==> src/rtl/imm_gen_pipe.sv <==
// Pipelined RV32I/RV64I immediate generator with a 2-entry output skid buffer.
// Optional retire/illegal statistics counters are enabled by defining IMMGEN_STATS_EN.
module imm_gen_pipe #(
   parameter int XLEN     = 32,
   parameter bit PRESHIFT = 1'b0
) (
   input  logic            clk,
   input  logic            rst,
   input  logic            in_valid,
   output logic            in_ready,
   input  logic [31:0]     inst,
   output logic            out_valid,
   input  logic            out_ready,
   output logic [XLEN-1:0] imm,
   output logic [2:0]      fmt,
   output logic            illegal
`ifdef IMMGEN_STATS_EN
   ,
   output logic [31:0]     stat_retired,
   output logic [15:0]     stat_illegal
`endif
);

   localparam logic [6:0] OPC_LUI    = 7'b0110111;
   localparam logic [6:0] OPC_AUIPC  = 7'b0010111;
   localparam logic [6:0] OPC_JAL    = 7'b1101111;
   localparam logic [6:0] OPC_JALR   = 7'b1100111;
   localparam logic [6:0] OPC_BRANCH = 7'b1100011;
   localparam logic [6:0] OPC_LOAD   = 7'b0000011;
   localparam logic [6:0] OPC_STORE  = 7'b0100011;
   localparam logic [6:0] OPC_OPIMM  = 7'b0010011;
   localparam logic [6:0] OPC_OP     = 7'b0110011;

   localparam logic [2:0] FMT_NONE  = 3'd0;
   localparam logic [2:0] FMT_I     = 3'd1;
   localparam logic [2:0] FMT_S     = 3'd2;
   localparam logic [2:0] FMT_B     = 3'd3;
   localparam logic [2:0] FMT_U     = 3'd4;
   localparam logic [2:0] FMT_J     = 3'd5;
   localparam logic [2:0] FMT_SHAMT = 3'd6;

   typedef enum logic [1:0] {ST_EMPTY = 2'd0, ST_ONE = 2'd1, ST_FULL = 2'd2} state_t;
   typedef enum logic [1:0] {HD_HOLD = 2'd0, HD_NEW = 2'd1, HD_SKID = 2'd2, HD_CLEAR = 2'd3} head_sel_t;

   typedef struct packed {
      logic [XLEN-1:0] imm;
      logic [2:0]      fmt;
      logic            illegal;
   } entry_t;

   function automatic entry_t decode(input logic [31:0] i);
      entry_t     e;
      logic [31:0] raw;
      logic       halve;
      raw       = 32'd0;
      halve     = 1'b0;
      e.fmt     = FMT_NONE;
      e.illegal = 1'b0;
      case (i[6:0])
         OPC_LUI: begin
            raw   = {i[31:12], 12'd0};
            e.fmt = FMT_U;
         end
         OPC_AUIPC: begin
            raw   = {i[31:12], 12'd0};
            e.fmt = FMT_U;
            halve = 1'b1;
         end
         OPC_JAL: begin
            raw   = {{11{i[31]}}, i[31], i[19:12], i[20], i[30:21], 1'b0};
            e.fmt = FMT_J;
            halve = 1'b1;
         end
         OPC_JALR, OPC_LOAD: begin
            raw   = {{20{i[31]}}, i[31:20]};
            e.fmt = FMT_I;
         end
         OPC_OPIMM: begin
            if ((i[14:12] == 3'b001) || (i[14:12] == 3'b101)) begin
               raw   = (XLEN == 64) ? {26'd0, i[25:20]} : {27'd0, i[24:20]};
               e.fmt = FMT_SHAMT;
            end else begin
               raw   = {{20{i[31]}}, i[31:20]};
               e.fmt = FMT_I;
            end
         end
         OPC_STORE: begin
            raw   = {{20{i[31]}}, i[31:25], i[11:7]};
            e.fmt = FMT_S;
         end
         OPC_BRANCH: begin
            raw   = {{19{i[31]}}, i[31], i[7], i[30:25], i[11:8], 1'b0};
            e.fmt = FMT_B;
            halve = 1'b1;
         end
         OPC_OP: begin
            e.fmt = FMT_NONE;
         end
         default: begin
            e.illegal = 1'b1;
         end
      endcase
      // Sign-extend the 32-bit value; shamt values have raw[31]=0 so they stay zero-extended.
      e.imm       = {XLEN{raw[31]}};
      e.imm[31:0] = raw;
      if (PRESHIFT && halve) begin
         e.imm = {e.imm[XLEN-1], e.imm[XLEN-1:1]};
      end
      return e;
   endfunction

   state_t    state_r, state_nxt_s;
   head_sel_t head_sel_s;
   logic      skid_load_s;
   entry_t    head_r, skid_r, dec_s;
   logic      in_ready_r, out_valid_r;
   logic      accept_s, retire_s;

   assign accept_s = in_valid & in_ready_r;
   assign retire_s = out_valid_r & out_ready;
   assign dec_s    = decode(inst);

   // State register plus registered handshake flags derived from the next state.
   always_ff @(posedge clk) begin
      if (rst) begin
         state_r     <= ST_EMPTY;
         in_ready_r  <= 1'b1;
         out_valid_r <= 1'b0;
      end else begin
         state_r     <= state_nxt_s;
         in_ready_r  <= (state_nxt_s != ST_FULL);
         out_valid_r <= (state_nxt_s != ST_EMPTY);
      end
   end

   // Occupancy transitions.
   always_comb begin
      state_nxt_s = state_r;
      case (state_r)
         ST_EMPTY: begin
            if (accept_s) state_nxt_s = ST_ONE;
            else          state_nxt_s = ST_EMPTY;
         end
         ST_ONE: begin
            if (accept_s && !retire_s)      state_nxt_s = ST_FULL;
            else if (retire_s && !accept_s) state_nxt_s = ST_EMPTY;
            else                            state_nxt_s = ST_ONE;
         end
         ST_FULL: begin
            if (retire_s) state_nxt_s = ST_ONE;
            else          state_nxt_s = ST_FULL;
         end
         default: state_nxt_s = ST_EMPTY;
      endcase
   end

   // Datapath steering for the head (output) and skid entries.
   always_comb begin
      head_sel_s  = HD_HOLD;
      skid_load_s = 1'b0;
      case (state_r)
         ST_EMPTY: begin
            if (accept_s) head_sel_s = HD_NEW;
            else          head_sel_s = HD_HOLD;
         end
         ST_ONE: begin
            if (accept_s && retire_s) begin
               head_sel_s = HD_NEW;
            end else if (retire_s) begin
               head_sel_s = HD_CLEAR;
            end else if (accept_s) begin
               skid_load_s = 1'b1;
            end else begin
               head_sel_s = HD_HOLD;
            end
         end
         ST_FULL: begin
            if (retire_s) head_sel_s = HD_SKID;
            else          head_sel_s = HD_HOLD;
         end
         default: head_sel_s = HD_CLEAR;
      endcase
   end

   // Head and skid entry registers.
   always_ff @(posedge clk) begin
      if (rst) begin
         head_r <= '0;
         skid_r <= '0;
      end else begin
         case (head_sel_s)
            HD_NEW:   head_r <= dec_s;
            HD_SKID:  head_r <= skid_r;
            HD_CLEAR: head_r <= '0;
            default:  head_r <= head_r;
         endcase
         if (skid_load_s) skid_r <= dec_s;
      end
   end

   assign in_ready  = in_ready_r;
   assign out_valid = out_valid_r;
   assign imm       = head_r.imm;
   assign fmt       = head_r.fmt;
   assign illegal   = head_r.illegal;

`ifdef IMMGEN_STATS_EN
   logic [31:0] stat_retired_r;
   logic [15:0] stat_illegal_r;

   // Retire counter wraps; illegal counter saturates.
   always_ff @(posedge clk) begin
      if (rst) begin
         stat_retired_r <= 32'd0;
         stat_illegal_r <= 16'd0;
      end else if (retire_s) begin
         stat_retired_r <= stat_retired_r + 32'd1;
         if (head_r.illegal && (stat_illegal_r != 16'hFFFF)) begin
            stat_illegal_r <= stat_illegal_r + 16'd1;
         end
      end
   end

   assign stat_retired = stat_retired_r;
   assign stat_illegal = stat_illegal_r;
`endif

endmodule

==> config.mk <==
export PLATFORM = ihp-sg13g2
export DESIGN_NAME = imm_gen_pipe
export DESIGN_NICKNAME = d
export VERILOG_FILES = /design/src/rtl/imm_gen_pipe.sv
export SDC_FILE = /design/constraint.sdc
export NUM_CORES = 1
export LEC_CHECK = 0
export ABC_AREA = 1
export BUFFER_PORTS_ARGS = -buffer_cell sg13g2_buf_2
export CORE_MARGIN = 20
export CORE_UTILIZATION = 62
export CTS_BUF_LIST = sg13g2_buf_4 sg13g2_buf_8
export DETAILED_ROUTE_END_ITERATION = 10
export PLACE_DENSITY = 0.89
export RECOVER_POWER = 100
export SYNTH_ARGS = -nofsm -noshare
export SYNTH_HDL_FRONTEND = slang
export SYNTH_SLANG_ARGS = --single-unit
export TNS_END_PERCENT = 50
==> constraint.sdc <==
create_clock -name clk -period 2.42 [get_ports clk]
set_clock_uncertainty 0.2 [all_clocks]
set_input_delay 0.484 -clock clk [delete_from_list [all_inputs] [get_ports clk]]
set_output_delay 0.484 -clock clk [all_outputs]
set_load 0.01 [all_outputs]
# Yosys cells after proc, flatten, opt, wreduce, memory -nomap -nowiden
# Cells that the tools add are included.
# Widths: inputs -> output; s select.
# word_totals
register_bits	76
in_bits	36
word_cells	59
# op_classes
n_eq_ne	17
muxes	19
bitwise	2
reduce_logical	12
# ops
operator	count
$pmux 32 s6	1
$pmux 36 s3	1
$mux 32	1
$eq 7x6->1 const B	3
$eq 7x7->1 const B	3
$pmux 3 s6	1
$eq 7x5->1 const B	2
$pmux 2 s3	2
$mux 2	5
$reduce_or 9->1	1
$eq 7x2->1 const B	1
$mux 1	7
$eq 2x2->1 const B	3
$eq 2x1->1 const B	2
$reduce_or 2->1	2
$eq 3x1->1 const B	1
$eq 3x3->1 const B	1
$logic_and 1x1->1	3
$mux 3	1
$reduce_bool 3->1	1
$and 1x1->1	2
$logic_not 1->1	2
$logic_not 2->1	1
$ne 2x2->1 const B	1
other kinds (2)	2

# Longest topological paths before layout
# Gate-level depths: netlist of the first run.
# depth
ltp_word	7
mapped_depth	12
mapped_depth_nobuf	11

# Worst setup path after synthesis of the first run
# OpenSTA, ideal clock, no wires.
# synth_path
path_type	input port to flip-flop
startpoint	in inst[0]
endpoint	reg head_r, in the netlist imm[21]
arrival_time_ns	1.287
setup_slack_ns	0.811
cell_stages	12
path_buffers	1
cell_sequence	nand2_2 -> nand2b_2 -> nor2_2 -> inv_2 -> nor2_2 -> inv_4 -> nand3_1 -> nand2_2 -> buf_8 -> nand2_2 -> nand2_2 -> a21oi_2
# synth_between
elab_chain_len	4
# synth_rtl
element	line	rtl
start: declaration	11	input logic [31:0] inst,
$eq 7x5->1, or another cell as far along	-	
$reduce_or 2->1, on equally long branches	-	
$pmux 32 s6 *	59	case (i[6:0])
$pmux 36 s3 *	191	case (head_sel_s)
end signal: assignment	192	HD_NEW: head_r <= dec_s;
end signal: assignment	193	HD_SKID: head_r <= skid_r;
end signal: assignment	195	default: head_r <= head_r;
end: declaration	115	entry_t head_r, skid_r, dec_s;
# Every way passes the cells marked *; elsewhere a longest branch is shown, timed or not.
# A chain may end at the register's enable or synchronous reset.

# Worst setup path in the final report of the first run
# layout_path
startpoint	in out_ready
endpoint	reg skid_r[21] in the netlist's numbering
# layout_between
elab_chain_len	4
# layout_rtl
element	line	rtl
start: declaration	13	input logic out_ready,
$and 1x1->1 *	120	assign retire_s = out_valid_r & out_ready;
$mux 1 / $logic_and 1x1->1 (equally long branches)	169, 167	
$mux 1 *	167	if (accept_s && retire_s) begin
$mux 1 *	161	case (state_r)
end signal: assignment	197	if (skid_load_s) skid_r <= dec_s;
end: declaration	115	
# Marks and branches as above.

==> metrics.yaml, run 1 <==
status: "finished, violations left"
failed_checks: "max-fanout violations"
ctsRootBufferMaster: "buf_4"
synth_comb_area_leader: "compound AO/OA/AOI/OAI gates"
mappedNetlistArea_mm2: 0.007250
synthesis.yosys.warnings: 1
synth_simple_gate_area_share: 0.1914
worstMarginPinSlew_ps: 468.6
drc: 0
postCtsResizedCells: 0
num_tap_cells: 0
worstSetupEndpointType: "register"
layout_worst_path_cycle_share: 0.8354
seq_area_frac_synth: 0.5135
vdd.ir_drop.worst_uv: 5216
fin_crit_ps: 2022
final_hold_fails: 0
dieHeight_um: 148.1
width_of_the_die_um: 148.1
grt_antenna_before_repair: 0
dp_hpwl_um: 12180
syn-mean-instance-area_um2: 14.77
data_arrival_time_of_the_critical_path_ps: 2030
cts_buf_count: 17
floorplan.core_area_mm2: 0.01097
place_worst_setup_slack_ps: 348.6
grt_start_max_net_pins: 17
metal4_length_um: 956
clock_latency_ps: 330
post_cts.repair.setup_buffers: 0
post_synth_xor_area_fraction: 0
grt_pass1_wl_um: 24460
fp-row-count: 27
share_of_layout_cells_above_drive_strength_1: 0.1270
area_growth_pct: 22.05
synth_largest_area_cell: "dfrbpq_1"
clock_sink_count: 76
layout.nets: 711
hold_ws_ps: 97.37
total_via_count_in_the_routed_design: 3886
route.detailed.wl_per_inst_um: 22.81
ys_top_cells_by_area: "dfrbpq_1 51%, o21ai_1 11%, a21oi_1 9.5%"
top_fanout_value_on_the_critical_path: 8
cts_max_path_buffers: 2
post-synth-top-count-cell: "o21ai_1"
grt_setup_unrepaired: "no"
total_leakage_power_uw: 0.1802
dr.first_iter.drc_count: 320
p_per_area_mw_per_mm2: 347.5
synth.area.mux_share: 0
antennaDiodeCount: 0
via_per_inst: 5.740
relSlewSlack: 0.8131
globalplace.congestion: 0.5290
synth_largest_type_area_fraction: 0.5135
die-area_mm2: 0.02195
worst_setup_hold_path_clk_slew_ps: 30
metal3_length_um: 6249
synth_common_cells: "89 x o21ai_1, 76 x a21oi_1, 76 x dfrbpq_1"
io_buffer_count: 73
timing.fmax_mhz: 494.6
synth_flop_cell: "dfrbpq_1"
first_global_vias: 3829
setup_tns_ps: 0
route.layer.metal2.wl_um: 8205
critical_path_class: "in -> reg"
setup_violations: 0
max-cap-violations: 0
cp_data_required_time_ps: 2430
syn-instance-count: 491
hold_crit_path_type: "in -> reg"
initial_utilization: 0.6607
synth_compound_area_frac: 0.2300
drt_pass1_iterations: 5
yosys.cell_types.count: 22
grt_usage: 0.09817
cts_tree: "done"
worstSetupStartpointType: "input pin"
synth_seq_cells: 76
finalWorstSetupSlack_ps: 398.3
total_length_of_routed_wires_um: 15440
drv_fanout: 1
gr-total-overflow: 0
cts_htree_levels: 4
boundaryPins: 74
final_max_slew_viol_count: 0
hold_bufs_at_cts: 0
drtAntennaViolNets: 0
[metal layers]
metal | part of all wire | track usage | vias up
Metal2 | 0.53 | 0.2657 | 1723
Metal4 | 0.062 | 0.003406 | 2
Metal3 | 0.40 | 0.1399 | 170
Metal5 | 0.0019 | 0 | -
Metal1 | - | - | 1991
[state kept, by name, indices dropped and copies added, names as in the netlist]
signal,count
fmt,3
state_r,2
out_valid,1
imm,32
skid_r,36
in_ready,1
illegal,1
[report_power, final]
group / internal, µW / switching, µW
sequential: 1860 / 43.9
combinational: 117 / 228
clock: 502 / 326
[cell type report]
cell class	count	area, µm²
inverter	37	210.5
sequential	76	3723
multi-input combinational	346	3001
fill	482	2125
clock inverter	4	21.77
timing repair buffer	121	948.9
tie	76	551.6
clock buffer	17	391.9
[kinds of logic after synthesis]
group                  after synthesis
and+or+nand+nor                    169
DFF                                 76
AOI/OAI and AO/OA                  177
other                                1
buffers and inverters               68
[worst max-delay path, cell delays in order]
cell and delay, ps:
buf_2 60, nand2_1 60, inv_1 80, nor2_1 80, inv_1 60, nor3_1 380, inv_1 290, buf_1 210
buf_1 170, nor2_1 100, nor2_1 50
[cells in the final DEF, fill, tap and decap left out]
| master | n |
|---|---|
| tiehi | 76 |
| buf_2 | 39 |
| nor2_2 | 2 |
| dfrbpq_1 | 76 |
| a22oi_1 | 1 |
| nor2b_1 | 1 |
| nand3_1 | 13 |
| nand2_2 | 13 |
| a21oi_2 | 11 |
| buf_1 | 82 |
| inv_2 | 2 |
| nand2b_2 | 1 |
| inv_4 | 1 |
| nand2_1 | 69 |
| buf_4 | 1 |
| o21ai_1 | 89 |
| nor4_1 | 1 |
| buf_8 | 16 |
| inv_1 | 38 |
| nor3_1 | 9 |
| a21oi_1 | 76 |
| nor2_1 | 60 |
[final timing paths]
check / from / end / slack (ps) / cells past startpoint
max: out_ready / skid_r[21]$_SDFFE_PP0P_ / 400 / 11
min: rst / out_valid$_SDFF_PP0_ / 100 / 2
min reg2reg: imm[17]$_SDFFE_PP0P_ / imm[17]$_SDFFE_PP0P_ / 130 / 2
max reg2reg: out_valid$_SDFF_PP0_ / skid_r[21]$_SDFFE_PP0P_ / 430 / 10
[metrics by stage]
stage          cell area, µm²  instances  power [µW]    util
2_1_floorplan            7795        566        2114       -
3_3_place_gp             8573        656        2258  0.7813
3_5_place_dp             8573        656        2275  0.7813
4_1_cts                  8987        677        3104  0.8189
5_1_grt                  8849        677        3183  0.8064
6_report                 8849        677        3075  0.8064
No activity file was read; power rests on OpenSTA's default activity.
==> inputs of run 2 (changes only) <==
--- a/config.mk
+++ b/config.mk
@@ -8,10 +8,10 @@
 export ABC_AREA = 1
 export BUFFER_PORTS_ARGS = -buffer_cell sg13g2_buf_2
 export CORE_MARGIN = 20
-export CORE_UTILIZATION = 62
+export CORE_UTILIZATION = 52
 export CTS_BUF_LIST = sg13g2_buf_4 sg13g2_buf_8
 export DETAILED_ROUTE_END_ITERATION = 10
-export PLACE_DENSITY = 0.89
+export PLACE_DENSITY = 0.79
 export RECOVER_POWER = 100
 export SYNTH_ARGS = -nofsm -noshare
 export SYNTH_HDL_FRONTEND = slang
==> constraint.sdc (replaced) <==
create_clock -name clk -period 1.75 [get_ports clk]
set_clock_uncertainty 0.2 [all_clocks]
set_input_delay 0.35 -clock clk [delete_from_list [all_inputs] [get_ports clk]]
set_output_delay 0.35 -clock clk [all_outputs]
set_load 0.01 [all_outputs]
==> run 2 against run 1 <==
The flow still finishes with violations (max-fanout violations); worst setup slack worse by 160 ps; total power increased by 40%; clock power is 40% higher; count of clock-buffer cells in the layout is the same; final cell count up 2.7%; non-clock buffer count up 18; design area rose by 3.0%; critical path depth increased by 1; critical path type unchanged; critical endpoint is now imm[6]$_SDFFE_PP0P_.
==> metrics.yaml, run 2 (same netlist as run 1, synthesis figures left out) <==
num_tap_cells: 0
registers.top_by_ff_count: "skid_r"
final_hold_fails: 0
drtAntennaViolNets: 0
total_via_count_in_the_routed_design: 3880
grt_setup_unrepaired: "no"
layout_worst_path_cycle_share: 0.8619
cts_htree_levels: 4
grt_start_max_net_pins: 17
worstSetupStartpointType: "input pin"
die-area_mm2: 0.02499
path_cells: "buf_1 -> nor2_1 -> inv_1 -> nor2_1 -> nand2_1 -> nand2_1 -> nor2_1 -> nand3_1 -> buf_1 -> buf_1 -> nand3_1 -> a21oi_1"
floorplan.core_area_mm2: 0.01334
failed_checks: "max-fanout violations"
route.detailed.wl_per_inst_um: 23.12
width_of_the_die_um: 158.1
hold_bufs_at_cts: 2
net_switching_power_uw: 845.2
commonest_non_fill_non_tap_cell_in_the_layout: "o21ai_1"
hold_crit_path_type: "in -> reg"
p_seq_frac: 0.613
power_frac_comb: 0.117
drt_pass1_iterations: 4
reg2reg_from: "state_r[1]$_SDFF_PP0_"
dr.first_iter.drc_count: 219
cts_buf_count: 17
status: "finished, violations left"
fin_cells: 695
fp-row-count: 30
ctsRootBufferMaster: "buf_4"
initial_utilization: 0.5437
worst_setup_hold_path_clk_slew_ps: 30
largest_register_ff_count: 36
critical_path_buf_inv_count: 4
postCtsResizedCells: 0
critPathMaxStageDelay_ps: 190
gr-total-overflow: 0
area_growth_pct: 25.65
multiInputGateArea_mm2: 0.003045
max-cap-violations: 0
worst_hold_startpoint: "inst[25]"
boundaryPins: 74
data_arrival_time_of_the_critical_path_ps: 1520
top_fanout_value_on_the_critical_path: 8
fillerInstances: 704
dpl.cell_count: 672
globalplace.congestion: 0.5093
setup_violations: 0
cp_data_required_time_ps: 1760
drc: 0
clock_sink_count: 76
worstMarginPinSlew_ps: 250.7
first_global_vias: 3862
clock_latency_ps: 330
p_int_uw: 3444
layout.nets: 729
metal4_length_um: 666
via_per_inst: 5.583
clk_network_pwr_share: 0.270
hold_ws_ps: 17.84
worstSetupEndpointType: "register"
origin_of_the_worst_setup_path: "inst[3]"
timing.fmax_mhz: 663.0
drv_fanout: 1
power.share.switching: 0.1970
top_signal_layer_used: "Metal4"
critical-path-top-delay-family: "simple AND/OR/NAND/NOR gates"
total_leakage_power_uw: 0.3066
metal3_length_um: 6890
fin_crit_ps: 1508
grt_usage: 0.08996
io_buffer_count: 73
dieHeight_um: 158.1
grt_pass1_wl_um: 25090
post_cts.repair.setup_buffers: 0
share_of_layout_cells_above_drive_strength_1: 0.1554
vdd.ir_drop.worst_uv: 7642
grt_antenna_before_repair: 0
total_length_of_routed_wires_um: 16070
cts_max_path_buffers: 2
relSlewSlack: 0.9000
dp_hpwl_um: 12910
slowest_stage: "buf_1"
route.layer.metal2.wl_um: 8512
cts_tree: "done"
antennaDiodeCount: 0
mostFrequentLayoutCells: "89 x o21ai_1, 88 x buf_1, 76 x a21oi_1, 76 x dfrbpq_1, 76 x tiehi"
p_per_area_mw_per_mm2: 470.9
critical_path_class: "in -> reg"
final_max_slew_viol_count: 0
seq_area_mm2: 0.003723
## run 2: cell count changes in the layout (fill, tap and decap cells not counted), moves of 2 or more
cell,before,now
dlygate4sd3_1,0,2
buf_1,82,88
nand2_2,13,23
buf_8,16,19
buf_2,39,45
nand2_1,69,59
## run 2: through the flow
stage | util | instance area, µm² | total power, µW | setup TNS, ps | setup WS [ps]
CTS | 0.6898 | 9199 | 4344 | 0 | 261.9
detailed placement | 0.6563 | 8753 | 3170 | -7.842 | -4.127
global placement | 0.6563 | 8753 | 3152 | 0 | 73.34
floorplan | - | 7795 | 2924 | 0 | 275.0
finish | 0.6831 | 9110 | 4290 | 0 | 241.6
global route | 0.6831 | 9110 | 4453 | 0 | 71.82
## run 2: layout make-up
class	count	share of cell area
clock buffers	17	0.04302
clock inverters	4	0.002390
inverters	37	0.02330
multi-input cells	346	0.3342
flip-flops and latches	76	0.4087
tie cells	76	0.06055
repair buffers	139	0.1279
## run 2: worst paths after layout
kind / endpoint / slack, ps / cells past startpoint
setup / recovery: imm[6]$_SDFFE_PP0P_ / 240 / 12
hold / removal: skid_r[9]$_SDFFE_PP0P_ / 20 / 3
setup reg to reg: imm[20]$_SDFFE_PP0P_ / 250 / 8
hold reg to reg: imm[17]$_SDFFE_PP0P_ / 130 / 2
## run 2: layer usage
metal / global-route usage / vias up
Metal1: - / 2025
Metal2: 0.2351 / 1732
Metal3: 0.1361 / 123
Metal4: 0 / 0
Metal5: 0 / -
## run 2: tightest hold or removal path, stage by stage
cell	delay [ps]
buf_2	80
nand2_1	40
a21oi_1	50
## run 2: power by group through the flow
stage	combinational, µW	clock [µW]	sequential, µW
4_1_cts	523	1190	2630
5_1_grt	562	1250	2640
6_report	501	1160	2630
3_5_place_dp	515	0	2650
2_1_floorplan	265	0	2660
3_3_place_gp	502	0	2650
==> inputs of run 3 (changes only) <==
--- a/config.mk
+++ b/config.mk
@@ -11,7 +11,7 @@
 export CORE_UTILIZATION = 52
 export CTS_BUF_LIST = sg13g2_buf_4 sg13g2_buf_8
 export DETAILED_ROUTE_END_ITERATION = 10
-export PLACE_DENSITY = 0.79
+export PLACE_DENSITY = 0.84
 export RECOVER_POWER = 100
 export SYNTH_ARGS = -nofsm -noshare
 export SYNTH_HDL_FRONTEND = slang
==> run 3 against run 2 <==
The flow still finishes with violations (max-fanout violations); final cell count is 0.29% higher; sequential share of layout area increased by 0.082 points; hold slack better by 7.4 ps; critical path depth shrank 5; total power decreased by 0.75%; critical path type is now reg -> reg; largest power group unchanged; highest routed layer unchanged.
==> metrics.yaml, run 3 (same netlist as run 1, synthesis figures left out) <==
dp_hpwl_um: 12370
place_worst_setup_slack_ps: -6.318
grt_setup_unrepaired: "no"
hold_crit_path_type: "in -> reg"
clock_sink_count: 76
via_per_inst: 5.607
reg2reg_depth: 7
metal4_length_um: 708
status: "finished, violations left"
share_of_layout_cells_above_drive_strength_1: 0.1377
grt_pass1_wl_um: 24440
data_arrival_time_of_the_critical_path_ps: 1560
vdd.ir_drop.worst_uv: 6607
fp-row-count: 30
num_tap_cells: 0
final_hold_fails: 0
finalWorstSetupSlack_ps: 195.1
ctsRootBufferMaster: "buf_4"
fin_crit_ps: 1555
commonest_non_fill_non_tap_cell_in_the_layout: "buf_1"
total_length_of_routed_wires_um: 15320
setup_tns_ps: 0
total_via_count_in_the_routed_design: 3908
area_growth_pct: 25.40
worstSetupEndpointType: "register"
width_of_the_die_um: 158.1
finish.instance_area_mm2: 0.009092
cts_buf_count: 17
total_leakage_power_uw: 0.3043
layout_worst_path_cycle_share: 0.8885
hold_path_depth: 3
route.layer.metal2.wl_um: 7734
totalPowerFinal_uw: 4258
top_fanout_value_on_the_critical_path: 8
worst_setup_hold_path_clk_slew_ps: 30
die-area_mm2: 0.02499
registers.top_by_ff_count: "skid_r"
detailed_place.area_mm2: 0.008725
boundaryPins: 74
route.detailed.wl_per_inst_um: 21.98
cts_max_path_buffers: 2
mostFrequentLayoutCells: "99 x buf_1, 89 x o21ai_1, 78 x a21oi_1"
initial_utilization: 0.5437
setup_violations: 0
dpl.cell_count: 672
gr-total-overflow: 0
drv_fanout: 1
cp_data_required_time_ps: 1760
p_per_area_mw_per_mm2: 468.3
worstSetupStartpointType: "register"
drt_pass1_iterations: 4
drtAntennaViolNets: 0
relSlewSlack: 0.9112
grt_usage: 0.08671
grt_antenna_before_repair: 0
worstMarginPinSlew_ps: 222.6
critPathMaxStageDelay_ps: 230
layout.nets: 731
critical_path_class: "reg -> reg"
metal3_length_um: 6875
dieHeight_um: 158.1
io_buffer_count: 73
post_cts.repair.setup_buffers: 0
slowest_stage: "buf_1"
drc: 0
path_cells: "inv_1 -> nor3_1 -> buf_1 -> buf_1 -> buf_1 -> a21oi_1 -> a21oi_1"
cts_tree: "done"
dr.first_iter.drc_count: 315
grt_start_max_net_pins: 17
timing.fmax_mhz: 643.1
largest_register_ff_count: 36
max-cap-violations: 0
floorplan.core_area_mm2: 0.01334
cts_htree_levels: 4
antennaDiodeCount: 0
failed_checks: "max-fanout violations"
final_max_slew_viol_count: 0
worst_path_most_repeated_cell: "buf_1"
first_global_vias: 4009
fin_cells: 697
clock_latency_ps: 330
globalplace.congestion: 0.5353
run 3: cell types whose count changed in the layout (fill, tap and decap cells not counted), moves of 2 or more:
cell	delta
buf_1	+11
a21oi_2	-2
buf_8	-2
buf_2	-10
dlygate4sd3_1	+2
a21oi_1	+2
run 3: path summary, 6_finish.rpt:
| kind | slack [ps] | to | startpoint |
|---|---|---|---|
| worst min-delay path | 30 | imm[10]$_SDFFE_PP0P_ | inst[30] |
| worst max-delay path | 200 | imm[19]$_SDFFE_PP0P_ | state_r[1]$_SDFF_PP0_ |
| worst max register to register | 200 | imm[19]$_SDFFE_PP0P_ | state_r[1]$_SDFF_PP0_ |
| worst min register to register | 130 | imm[10]$_SDFFE_PP0P_ | imm[10]$_SDFFE_PP0P_ |
run 3: cell type report:
type	instances	area [µm²]
clock buffer	17	391.9
multi-input combinational	346	3037
tie	76	551.6
clock inverter	4	21.77
timing repair buffer	141	1154
sequential	76	3723
fill	706	4244
inverter	37	212.3
run 3: repair_timing:
| action | in CTS | in global routing |
|---|---|---|
| hold endpoints to repair | 4 | 2 |
| hold buffers | 2 | 2 |
| resized for setup | 0 | 0 |
run 3: power breakdown:
group | total (µW) | internal, µW | switching (µW)
clock | 1150 | 696 | 451
sequential | 2630 | 2570 | 60.5
combinational | 482 | 172 | 311
run 3: stage by stage:
step | hold WS [ps] | util
global placement | 121.0 | 0.6543
CTS | 0.2588 | 0.6878
global route | 0.2747 | 0.6818
finish | 25.22 | 0.6818
floorplan | 110.3 | -
detailed placement | 120.6 | 0.6543
run 3: layer usage:
metal | global-route usage | up-vias | share of wire
Metal2 | 0.2187 | 1729 | 0.50
Metal5 | 0 | - | 0
Metal4 | 0.001299 | 0 | 0.046
Metal1 | - | 2038 | -
Metal3 | 0.1363 | 141 | 0.45
run 3: critical path: cells and delay by family (launching register included):
| family | cells | cell delay (ps) |
|---|---|---|
| compound gates | 2 | 210 |
| flops | 1 | 210 |
| buf+inv | 4 | 660 |
| simple gates | 1 | 150 |
